File: config.mk
export PLATFORM = ihp-sg13g2
export DESIGN_NAME = rv_instr_encoder
export DESIGN_NICKNAME = d
export VERILOG_FILES = /design/src/rtl/rv_enc_pkg.sv /design/src/rtl/rv_enc_fifo2.sv /design/src/rtl/rv_instr_encoder.sv
export SDC_FILE = /design/constraint.sdc
export NUM_CORES = 1
export LEC_CHECK = 0
export BUFFER_PORTS_ARGS = -buffer_cell sg13g2_buf_4
export CAP_MARGIN = 5
export CELL_PAD_IN_SITES_DETAIL_PLACEMENT = 0
export CELL_PAD_IN_SITES_GLOBAL_PLACEMENT = 1
export CORE_MARGIN = 20
export CORE_UTILIZATION = 30
export CTS_CLUSTER_SIZE = 5
export DETAILED_ROUTE_END_ITERATION = 10
export HOLD_SLACK_MARGIN = 0.08
export PLACE_DENSITY = 0.7
export SLEW_MARGIN = 20
export SYNTH_ARGS = -nofsm -noshare
export SYNTH_HDL_FRONTEND = slang
export SYNTH_SLANG_ARGS = --single-unit
File: constraint.sdc
create_clock -name clk -period 2.5 [get_ports clk]
set_clock_uncertainty 0.05 [all_clocks]
set_input_delay 0.25 -clock clk [delete_from_list [all_inputs] [get_ports clk]]
set_output_delay 0.25 -clock clk [all_outputs]
set_load 0.01 [all_outputs]
File: src/rtl/rv_enc_pkg.sv
// rtl/rv_enc_pkg.sv - format codes, RV32I opcodes and descriptor type for the instruction encoder
package rv_enc_pkg;

  localparam logic [2:0] FMT_R = 3'd0;
  localparam logic [2:0] FMT_I = 3'd1;
  localparam logic [2:0] FMT_S = 3'd2;
  localparam logic [2:0] FMT_B = 3'd3;
  localparam logic [2:0] FMT_U = 3'd4;
  localparam logic [2:0] FMT_J = 3'd5;

  localparam logic [6:0] OPC_OP     = 7'h33;
  localparam logic [6:0] OPC_OP_IMM = 7'h13;
  localparam logic [6:0] OPC_LOAD   = 7'h03;
  localparam logic [6:0] OPC_STORE  = 7'h23;
  localparam logic [6:0] OPC_BRANCH = 7'h63;
  localparam logic [6:0] OPC_JAL    = 7'h6F;
  localparam logic [6:0] OPC_JALR   = 7'h67;
  localparam logic [6:0] OPC_LUI    = 7'h37;
  localparam logic [6:0] OPC_AUIPC  = 7'h17;

  typedef struct packed {
    logic [2:0]  fmt;
    logic [6:0]  opcode;
    logic [2:0]  f3;
    logic [6:0]  f7;
    logic [4:0]  rd;
    logic [4:0]  rs1;
    logic [4:0]  rs2;
    logic [31:0] imm;
  } enc_desc_t;

endpackage

File: src/rtl/rv_enc_fifo2.sv
// rtl/rv_enc_fifo2.sv - 2-entry in-order FIFO with synchronous clear
module rv_enc_fifo2 #(
  parameter int WIDTH = 32
) (
  input  logic             clk,
  input  logic             rst_n,
  input  logic             clear,
  input  logic             push,
  input  logic [WIDTH-1:0] push_data,
  input  logic             pop,
  output logic             valid,
  output logic             full,
  output logic [WIDTH-1:0] head
);

  logic [WIDTH-1:0] mem0;
  logic [WIDTH-1:0] mem1;
  logic             rd_ptr;
  logic             wr_ptr;
  logic [1:0]       count;

  // Caller guarantees push only when !full and pop only when valid.
  always_ff @(posedge clk or negedge rst_n) begin
    if (!rst_n) begin
      mem0   <= '0;
      mem1   <= '0;
      rd_ptr <= 1'b0;
      wr_ptr <= 1'b0;
      count  <= 2'd0;
    end else if (clear) begin
      rd_ptr <= 1'b0;
      wr_ptr <= 1'b0;
      count  <= 2'd0;
    end else begin
      if (push) begin
        if (wr_ptr) mem1 <= push_data;
        else        mem0 <= push_data;
        wr_ptr <= ~wr_ptr;
      end
      if (pop) rd_ptr <= ~rd_ptr;
      count <= count + {1'b0, push} - {1'b0, pop};
    end
  end

  assign valid = (count != 2'd0);
  assign full  = (count == 2'd2);
  assign head  = rd_ptr ? mem1 : mem0;

endmodule

File: src/rtl/rv_instr_encoder.sv
// rtl/rv_instr_encoder.sv - streaming RV32I descriptor-to-word encoder with address tagging
// Optional descriptor legality checking enabled by defining ENC_ILLEGAL_CHECK_EN.
module rv_instr_encoder
  import rv_enc_pkg::*;
#(
  parameter int               ADDR_W    = 32,
  parameter logic [ADDR_W-1:0] BASE_ADDR = '0
) (
  input  logic              clk,
  input  logic              rst_n,
  input  logic              clear,
  input  logic              in_valid,
  output logic              in_ready,
  input  logic [2:0]        in_fmt,
  input  logic [6:0]        in_opcode,
  input  logic [2:0]        in_f3,
  input  logic [6:0]        in_f7,
  input  logic [4:0]        in_rd,
  input  logic [4:0]        in_rs1,
  input  logic [4:0]        in_rs2,
  input  logic [31:0]       in_imm,
  output logic              out_valid,
  input  logic              out_ready,
  output logic [31:0]       out_instr,
  output logic [ADDR_W-1:0] out_addr,
  output logic              err
);

  enc_desc_t   desc;
  logic [31:0] word;
  logic        full;
  logic        accept;
  logic        illegal;
  logic        push;
  logic        pop;

  assign desc = '{fmt: in_fmt, opcode: in_opcode, f3: in_f3, f7: in_f7,
                  rd: in_rd, rs1: in_rs1, rs2: in_rs2, imm: in_imm};

  always_comb begin
    word = {desc.f7, desc.rs2, desc.rs1, desc.f3, desc.rd, desc.opcode};
    case (desc.fmt)
      FMT_I: word = {desc.imm[11:0], desc.rs1, desc.f3, desc.rd, desc.opcode};
      FMT_S: word = {desc.imm[11:5], desc.rs2, desc.rs1, desc.f3, desc.imm[4:0], desc.opcode};
      FMT_B: word = {desc.imm[12], desc.imm[10:5], desc.rs2, desc.rs1, desc.f3,
                     desc.imm[4:1], desc.imm[11], desc.opcode};
      FMT_U: word = {desc.imm[31:12], desc.rd, desc.opcode};
      FMT_J: word = {desc.imm[20], desc.imm[10:1], desc.imm[11], desc.imm[19:12],
                     desc.rd, desc.opcode};
      default: ;  // R, and unassigned codes fall back to R packing
    endcase
  end

`ifdef ENC_ILLEGAL_CHECK_EN
  logic signed [31:0] imm_s;
  logic               err_q;

  assign imm_s = $signed(desc.imm);

  always_comb begin
    illegal = 1'b0;
    case (desc.fmt)
      FMT_R:        illegal = 1'b0;
      FMT_I, FMT_S: illegal = (imm_s < -2048) || (imm_s > 2047);
      FMT_B:        illegal = (imm_s < -4096) || (imm_s > 4094) || desc.imm[0];
      FMT_U:        illegal = (desc.imm[11:0] != 12'd0);
      FMT_J:        illegal = (imm_s < -1048576) || (imm_s > 1048574) || desc.imm[0];
      default:      illegal = 1'b1;
    endcase
  end

  always_ff @(posedge clk or negedge rst_n) begin
    if (!rst_n) err_q <= 1'b0;
    else        err_q <= accept & illegal & ~clear;
  end

  assign err = err_q;
`else
  assign illegal = 1'b0;
  assign err     = 1'b0;
`endif

  assign in_ready = ~full;
  assign accept   = in_valid & in_ready;
  assign push     = accept & ~illegal & ~clear;
  assign pop      = out_valid & out_ready & ~clear;

  rv_enc_fifo2 #(.WIDTH(32)) u_fifo (
    .clk       (clk),
    .rst_n     (rst_n),
    .clear     (clear),
    .push      (push),
    .push_data (word),
    .pop       (pop),
    .valid     (out_valid),
    .full      (full),
    .head      (out_instr)
  );

  // Address tracks the head word, so it only moves on output handshakes.
  always_ff @(posedge clk or negedge rst_n) begin
    if (!rst_n)     out_addr <= BASE_ADDR;
    else if (clear) out_addr <= BASE_ADDR;
    else if (pop)   out_addr <= out_addr + ADDR_W'(4);
  end

endmodule
==> out/qor.yml, run 1 <==
status: "finished with violations"
violations: "fanout limit"
cts_buffers: 17
maxSlewViolCount: 0
via_per_inst: 5.87
busiest_layer: "Metal2"
core_area_um2: 29600
antenna_found_initial: 0
rsz0062_at_grt: "no"
die_width_um: 215
critPathRequiredTime_ns: 2.20
drtPass1Iterations: 4
timing.final.crit_share_pct: 70.2
clkTransAtPathRegs_ns: 0.03
grt_pass1_vias: 4286
final_util_pct: 40.6
drive_gt1_share_pct: 24.8
synth_area_leaders: "dfrbpq_1 53%, mux2_1 19%, nor2_1 3.3%, o21ai_1 2.7%, nand2_1 2.5%"
use_metal3_pct: 9.66
synth-seq-cells: 98
yosysWarningCount: 1
hold_start: "in_opcode[3]"
clk_latency_ns: 0.30
synthTopCellsByCount: "98 x dfrbpq_1, 95 x mux2_1, 41 x nor2_1, 32 x nand2_1, 27 x o21ai_1"
die_y_um: 215
track_usage_pct: 6.05
ant_nets: 0
crit_fanout: 8
ys_seq_area_share_pct: 52.5
synthesis.area_um2: 9140
pwr-share-clk_pct: 30.6
power_frac_seq_pct: 54.8
wl_per_cell_um: 30.7
synthFlopType: "dfrbpq_1"
max_slew_margin_pct: 85.6
metal4_usage_pct: 0
start_util_pct: 30.9
ff2ff_setup_slack_ns: 0.98
ir_worst_vdd_v: 0.00544
worstMarginPinSlew_ns: 0.362
p_total_uw: 4770
path_class: "register to output pin"
yosysMostFrequentCell: "dfrbpq_1"
grt_max_degree: 17
clockRootBuffer: "buf_8"
drv_fanout: 1
synth_top_area_share_pct: 52.5
metal2_usage_pct: 15.1
power.density_nw_per_um2: 396
drt_wl_total_mm: 20.0
internal_power_uw: 3920
cts_tree: "built"
final_area_um2: 12000
die_area_um2: 46000
diodes: 0
via_count: 3815
place_congestion: 0.560
final.setup.tns_ns: 0
syn_inst: 466
route.detailed.drc: 0
io_buffers: 135
h-tree-depth: 4
drtIter0Drc: 169
yosys.area.top_type: "dfrbpq_1"
period_needed_ns: 1.76
comb_power_share_pct: 14.6
place_area_um2: 11100
holdWs_ns: 0.102
cts_setup_buffers: 0
p_sw_uw: 852
grt_pass1_wl_mm: 30.9
leakage_uw: 1.19
end_kind: "output pin"
n_tap_cell: 0
syn_avg_cell_area_um2: 19.6
num_rows: 45
crit_path_start_kind: "register"
reg2reg_from: "u_fifo.count[0]"
overflow: 0
cts_buffer_depth: 2
max_freq_mhz: 570
synth_cell_type_count: 31
crit_start: "u_fifo.rd_ptr"
areaGrowthSynthToFinish_pct: 31.6
cap_violations: 0
final_nets: 710
cts.sinks: 98
setup_violations: 0
hold_path_class: "input port to register"
p_sw_share_pct: 17.9
num_io_pins: 139
worstPathArrival_ns: 1.46
hpwl_mm: 16.2
finalHoldViolCount: 0
## per-layer routing
layer	share of wire [%]	up-vias	wire length (µm)
Metal2	55	1722	11000
Metal5	0.045	-	9
Metal4	0.54	2	107
Metal3	44	25	8870
Metal1	-	2066	-
## critical path, stage by stage, from the launching register on
cell and delay (ns):
dfrbpq_1 0.32, buf_1 0.24, buf_1 0.27, mux2_1 0.23, buf_4 0.09
## flip-flops by register name (all words and copies together) (netlist names)
name	cells
out_addr	30
u_fifo.rd_ptr	1
u_fifo.count	2
u_fifo.mem0	32
u_fifo.wr_ptr	1
u_fifo.mem1	32
## cells by family after synthesis
group / share of synthesized area (%)
AOI/OAI and AO/OA: 7.77
xor gates and xnor gates: 3.97
buffers and inverters: 4.41
DFF: 52.5
muxes: 18.9
other: 0.0794
and+or+nand+nor: 12.4
## per-stage QoR
stage,worst slack (ns),cells
after CTS,0.699,650
final,0.745,650
after global placement,0.974,615
after floorplan,1.31,468
after global routing,0.621,650
after detailed placement,0.922,615
## layout by cell type, fill, tap and decap left out, types with 11 or more instances in the layout
| master | count |
|---|---|
| nand3_1 | 14 |
| mux2_1 | 95 |
| buf_16 | 16 |
| nand4_1 | 11 |
| buf_1 | 44 |
| inv_1 | 31 |
| a22oi_1 | 18 |
| xor2_1 | 16 |
| o21ai_1 | 27 |
| dfrbpq_1 | 98 |
| nand2_1 | 32 |
| nor2_1 | 41 |
| buf_4 | 135 |
## power groups by stage
| stage | combinational (µW) | sequential [µW] | clock (µW) |
|---|---|---|---|
| global route | 764 | 2630 | 1550 |
| finish | 696 | 2610 | 1460 |
| floorplan | 374 | 2590 | 0 |
| global placement | 699 | 2620 | 0 |
| detailed placement | 708 | 2630 | 0 |
| CTS | 715 | 2610 | 1490 |
## final timing paths
kind	to	depth (start not counted)
max in group asynchronous	out_addr[9]	4
min	u_fifo.mem0[3]	2
max	out_instr[22]	4
max reg2reg	u_fifo.mem0[24]	5
min reg2reg	u_fifo.mem1[26]	2
min in group asynchronous	u_fifo.mem1[18]	1
## timing repair
action,CTS,global route
hold buffers,4,0
hold endpoints to repair,5,0
gates resized for setup,0,0
## final cells by class
| type | instances | area, µm² |
|---|---|---|
| multi-input combinational | 316 | 3930 |
| clock inverter | 14 | 76.2 |
| clock buffer | 17 | 749 |
| inverter | 17 | 92.5 |
| tie | 3 | 21.8 |
| fill | 1795 | 17600 |
| timing repair buffer | 185 | 2360 |
| sequential | 98 | 4800 |
Note: power is estimated with default switching activity, not from simulation.
==> run 2, diff against run 1 <==
--- a/config.mk
+++ b/config.mk
@@ -14,7 +14,7 @@
 export CTS_CLUSTER_SIZE = 5
 export DETAILED_ROUTE_END_ITERATION = 10
 export HOLD_SLACK_MARGIN = 0.08
-export PLACE_DENSITY = 0.7
+export PLACE_DENSITY = 0.72
 export SLEW_MARGIN = 20
 export SYNTH_ARGS = -nofsm -noshare
 export SYNTH_HDL_FRONTEND = slang
==> constraint.sdc (replaced) <==
create_clock -name clk -period 1.5 [get_ports clk]
set_clock_uncertainty 0.05 [all_clocks]
set_input_delay 0.15 -clock clk [delete_from_list [all_inputs] [get_ports clk]]
set_output_delay 0.15 -clock clk [all_outputs]
set_load 0.01 [all_outputs]
==> run 2 against run 1 <==
The flow still finishes with violations (fanout limit). Critical path depth increased by 1. Via count increased by 3.4%. Sequential share of layout area decreased by 1.0 points. Critical endpoint is now u_fifo.count[0]. Largest power group unchanged.
==> out/qor.yml, run 2 (synthesis gave the netlist of run 1 again) <==
status: "finished with violations"
violations: "fanout limit"
core_area_um2: 29600  # unchanged
place_area_um2: 11300  # +1.4%
p_sw_uw: 1420  # +66%
track_usage_pct: 6.09  # +0.047 points
grt_pass1_wl_mm: 31.3  # +1.2%
ff2ff_path_depth: 5  # unchanged
ff2ff_setup_slack_ns: 0.09  # -0.89 ns
place_congestion: 0.555  # -0.86%
die_area_um2: 46000  # unchanged
p_sw_share_pct: 17.8  # -0.098 points
path_class: "register to register"
cts_buffers: 17  # unchanged
largestRegisters: "u_fifo.mem0 x32, u_fifo.mem1 x32, out_addr x30"
crit_end: "u_fifo.count[0]"
final_area_um2: 12400  # +2.7%
via_count: 3946  # +3.4%
power_frac_seq_pct: 54.6  # -0.2 points
crit_path_start_kind: "register"
dp_slack_ns: 0.135  # -0.786 ns
cap_violations: 0  # unchanged
final_cell_mix: "135 x buf_4, 98 x dfrbpq_1, 95 x mux2_1, 49 x buf_1, 41 x nor2_1"
worstMarginPinSlew_ns: 0.322  # -0.0400 ns
clk_latency_ns: 0.30  # about the same
final_nets: 735  # +3.5%
timing.rr.end: "u_fifo.count[0]"
hpwl_mm: 16.5  # +2.2%
reg2reg_from: "u_fifo.count[0]"
ir_worst_vdd_v: 0.00584  # +7.3%
hold_path_class: "input port to register"
drt_wl_total_mm: 20.5  # +2.8%
overflow: 0  # unchanged
max_slew_margin_pct: 87.1  # +1.6 points
internal_power_uw: 6550  # +67%
rsz0062_at_grt: "no"
final.setup.tns_ns: 0  # unchanged
period_needed_ns: 1.41
max_freq_mhz: 711
cts_tree: "built"
die_width_um: 215  # unchanged
ant_nets: 0  # unchanged
cts_buffer_depth: 2  # unchanged
drtIter0Drc: 108  # -36%
crit_fanout: 6  # -2
maxSlewViolCount: 0  # unchanged
drv_fanout: 1  # unchanged
grt_max_degree: 17  # unchanged
via_per_inst: 5.85  # -0.40%
antenna_found_initial: 0  # unchanged
start_util_pct: 30.9  # unchanged
power.density_nw_per_um2: 645  # +63%
h-tree-depth: 4  # unchanged
cts_resized: 0  # unchanged
areaGrowthSynthToFinish_pct: 35.1
finalHoldViolCount: 0  # unchanged
cts_hold_buf: 14  # +10
grt_pass1_vias: 4334  # +1.1%
pwr-share-clk_pct: 30.4  # -0.2 points
wl_per_cell_um: 30.4  # -0.97%
drive_gt1_share_pct: 25.3  # +0.56 points
clkTransAtPathRegs_ns: 0.03  # about the same
cts_setup_buffers: 0  # unchanged
die_y_um: 215  # unchanged
clockRootBuffer: "buf_8"
num_rows: 45  # unchanged
n_tap_cell: 0  # unchanged
io_buffers: 135  # unchanged
timing.final.crit_share_pct: 93.7
nFillCells: 1763  # -1.8%
finalWorstSetupSlack_ns: 0.0939  # -0.651 ns
setup_violations: 0  # unchanged
critPathRequiredTime_ns: 1.63  # -0.57 ns
drtPass1Iterations: 4  # unchanged
leakage_uw: 1.18  # -0.96%
comb_power_share_pct: 15.0  # +0.4 points
end_kind: "register"
diodes: 0  # unchanged
cts.sinks: 98  # unchanged
worstPathArrival_ns: 1.53  # +0.07 ns
final_common_cell: "buf_4"
crit_start: "u_fifo.count[0]"
route.detailed.drc: 0  # unchanged
num_io_pins: 139  # unchanged
## run 2: changes by cell type in the layout (fill, tap and decap cells not counted)
cell,previous run,this run
buf_1,44,49
buf_2,2,10
buf_8,1,3
dlygate4sd3_1,4,14
## run 2: worst min-delay path by stage
stage | cells after the start | slack (ns) | end | start
6_report | 3 | 0.1 | u_fifo.mem0[28] | in_imm[8]
5_1_grt | 3 | 0.10 | u_fifo.mem1[7] | in_rd[0]
4_1_cts | 3 | 0.09 | u_fifo.mem0[28] | in_imm[8]
3_5_place_dp | 2 | 0.23 | u_fifo.mem1[31] | u_fifo.mem1[31]
3_3_place_gp | 2 | 0.22 | u_fifo.mem1[31] | u_fifo.mem1[31]
2_1_floorplan | 0 | 0.20 | out_addr[10] | rst_n
## run 2: critical path: stages (launching register included)
cell and delay [ns]:
dfrbpq_1 0.23, nor2_1 0.08, o21ai_1 0.09, dlygate4sd3_1 0.39, a21oi_1 0.06, dlygate4sd3_1 0.39
## run 2: cell type report
class,count,area [µm²],area share (%)
tie,3,21.8,0.176
inverter,17,92.5,0.749
clock inverter,14,76.2,0.617
timing repair buffer,210,2680,21.7
multi-input combinational,316,3930,31.8
clock buffer,17,749,6.06
sequential,98,4800,38.9
## run 2: metal layers
metal | wire length, µm | track usage (%) | vias up | part of all wire (%)
Metal4 | 199 | 0 | 0 | 0.97
Metal3 | 9280 | 9.99 | 39 | 45
Metal1 | - | - | 2120 | -
Metal2 | 11100 | 14.9 | 1787 | 54
Metal5 | 0 | 0 | - | 0
## run 2: stage by stage
stage               instances  hold WS [ns]  power [µW]  util [%]
CTS                       675        0.0931        8060      41.7
global route              675         0.101        8270      41.7
floorplan                 468         0.197        4950         -
detailed placement        630         0.227        5580      38.1
global placement          630         0.222        5550      38.1
finish                    675        0.0999        7970      41.7
## run 2: power by group through the flow
stage	logic, µW	clock network, µW	registers, µW
final	1190	2420	4360
after global routing	1300	2580	4400
after CTS	1220	2480	4360
after detailed placement	1200	0	4380
after global placement	1180	0	4370
after floorplan	624	0	4320
==> run 3, diff against run 2 <==
--- a/config.mk
+++ b/config.mk
@@ -9,7 +9,7 @@
 export CAP_MARGIN = 5
 export CELL_PAD_IN_SITES_DETAIL_PLACEMENT = 0
 export CELL_PAD_IN_SITES_GLOBAL_PLACEMENT = 1
-export CORE_MARGIN = 20
+export CORE_MARGIN = 30
 export CORE_UTILIZATION = 30
 export CTS_CLUSTER_SIZE = 5
 export DETAILED_ROUTE_END_ITERATION = 10
==> run 3 against run 2 <==
Hold slack worse by 0.0080 ns. Highest routed layer unchanged. Sequential share of layout area down 0.062 points. Die area up 20%. Final cell count up 0.30%. Design area up 0.16%. Register-to-register slack about the same. Flip-flop and latch count unchanged. Critical path depth down 1. Largest cell class unchanged. Routed wire length up 5.5%. Utilization down 0.84 points. Clock power about the same. The flow still finishes with violations (fanout limit).
==> out/qor.yml, run 3 (synthesis gave the netlist of run 1 again) <==
power.density_nw_per_um2: 645  # about the same
clockRootBuffer: "buf_8"
place_area_um2: 11300  # about the same
overflow: 0  # unchanged
highest_layer: "Metal4"
cts.sinks: 98  # unchanged
final_nets: 737  # +0.27%
end_kind: "output pin"
seqCellArea_um2: 4800  # unchanged
drive_gt1_share_pct: 25.6  # +0.22 points
cap_violations: 0  # unchanged
via_per_inst: 5.85  # about the same
n_tap_cell: 0  # unchanged
areaGrowthSynthToFinish_pct: 35.3
via_count: 3960  # +0.35%
route.detailed.drc: 0  # unchanged
cts_buffers: 17  # unchanged
violations: "fanout limit"
wl_per_cell_um: 32.0  # +5.2%
final_cell_mix: "137 x buf_4, 98 x dfrbpq_1, 95 x mux2_1, 50 x buf_1, 41 x nor2_1"
clkTransAtPathRegs_ns: 0.03  # about the same
die_width_um: 235  # +9.3%
die_area_um2: 55000  # +20%
holdWs_ns: 0.0920  # -0.00796 ns
core_area_um2: 30300  # +2.2%
timing.rr.end: "u_fifo.count[0]"
drtIter0Drc: 152  # +41%
nFillCells: 1847  # +4.8%
cts_buffer_depth: 2  # unchanged
multi_input_area_um2: 3940  # +0.18%
cts_tree: "built"
drv_fanout: 1  # unchanged
max_freq_mhz: 703  # -1.1%
clk_latency_ns: 0.30  # about the same
final.setup.tns_ns: 0  # unchanged
hpwl_mm: 17.9  # +8.0%
h-tree-depth: 4  # unchanged
place_congestion: 0.556  # +0.13%
final_util_pct: 40.8  # -0.84 points
track_usage_pct: 5.28  # -0.81 points
period_needed_ns: 1.42  # +0.0158 ns
crit_path_start_kind: "register"
ff2ff_setup_slack_ns: 0.09  # about the same
min_to: "u_fifo.mem1[29]"
final_area_um2: 12400  # +0.16%
largestRegisters: "u_fifo.mem0 x32, u_fifo.mem1 x32, out_addr x30"
hold_start: "in_imm[9]"
drt_wl_total_mm: 21.7  # +5.5%
die_y_um: 235  # +9.3%
grt_max_degree: 17  # unchanged
finalHoldViolCount: 0  # unchanged
final_common_cell: "buf_4"
leakage_uw: 1.22  # +3.0%
wl_metal4_um: 102  # -49%
grt_pass1_wl_mm: 32.3  # +3.4%
wl_metal3_mm: 9.76  # +5.2%
wl_metal2_mm: 11.8  # +6.7%
hold_depth: 3  # unchanged
critPathRequiredTime_ns: 1.30  # -0.33 ns
rsz0062_at_grt: "no"
setup_violations: 0  # unchanged
grt_pass1_vias: 4365  # +0.72%
diodes: 0  # unchanged
hold_path_class: "input port to register"
path_class: "register to output pin"
timing.final.crit_share_pct: 94.8  # +1.1 points
io_buffers: 135  # unchanged
reg2reg_from: "u_fifo.count[0]"
drtPass1Iterations: 4  # unchanged
num_io_pins: 139  # unchanged
ir_worst_vdd_v: 0.00739  # +27%
num_rows: 46  # +2.2%
start_util_pct: 30.2  # -0.67 points
max_slew_margin_pct: 88.2  # +1.0 points
crit_fanout: 8  # +2
antenna_found_initial: 0  # unchanged
maxSlewViolCount: 0  # unchanged
ant_nets: 0  # unchanged
worstPathArrival_ns: 1.22  # -0.31 ns
worstMarginPinSlew_ns: 0.296  # -0.0259 ns
ff2ff_path_depth: 5  # unchanged
status: "finished with violations"
## run 3: layout make-up
type,instances,area share [%]
tie,3,0.176
timing repair buffer,212,21.8
clock inverter,14,0.616
clock buffer,17,6.05
multi-input combinational,316,31.8
sequential,98,38.8
inverter,17,0.748
## run 3: how the worst max path moves through the flow
| stage | cells after the start | to | slack [ns] | from |
|---|---|---|---|---|
| 6_report | 4 | out_instr[24] | 0.08 | u_fifo.rd_ptr |
| 5_1_grt | 6 | out_addr[27] | 0.001 | out_addr[8] |
| 2_1_floorplan | 6 | out_addr[27] | 0.31 | out_addr[8] |
| 3_5_place_dp | 6 | u_fifo.mem0[3] | 0.08 | u_fifo.count[0] |
| 3_3_place_gp | 6 | u_fifo.mem0[20] | 0.11 | u_fifo.count[0] |
| 4_1_cts | 4 | out_instr[24] | 0.05 | u_fifo.rd_ptr |
## run 3: report_power, final
part	switching (µW)	total, µW	internal (µW)
Combinational	462	1210	745
Sequential	164	4350	4180
Clock	801	2430	1620
## run 3: timing repair
item,CTS,global route
setup endpoints to repair,0,11
setup buffers,0,3
resized for setup,0,2
hold endpoints to repair,21,0
hold buffers,14,0
## run 3: layer usage
layer | vias up | track usage, %
Metal1 | 2114 | -
Metal2 | 1812 | 12.9
Metal3 | 34 | 8.64
Metal4 | 0 | 0
Metal5 | - | 0
## run 3: per-stage QoR
stage               instances  total power (µW)  setup WS, ns
floorplan                 468              4950         0.310
global placement          629              5560         0.106
detailed placement        629              5590        0.0821
CTS                       674              8080        0.0476
global route              677              8280       0.00113
finish                    677              7980        0.0782
## run 3: critical path, stage by stage (launching register included)
cell and delay (ns):
dfrbpq_1 0.19, buf_2 0.17, buf_1 0.24, mux2_1 0.24
buf_4 0.09
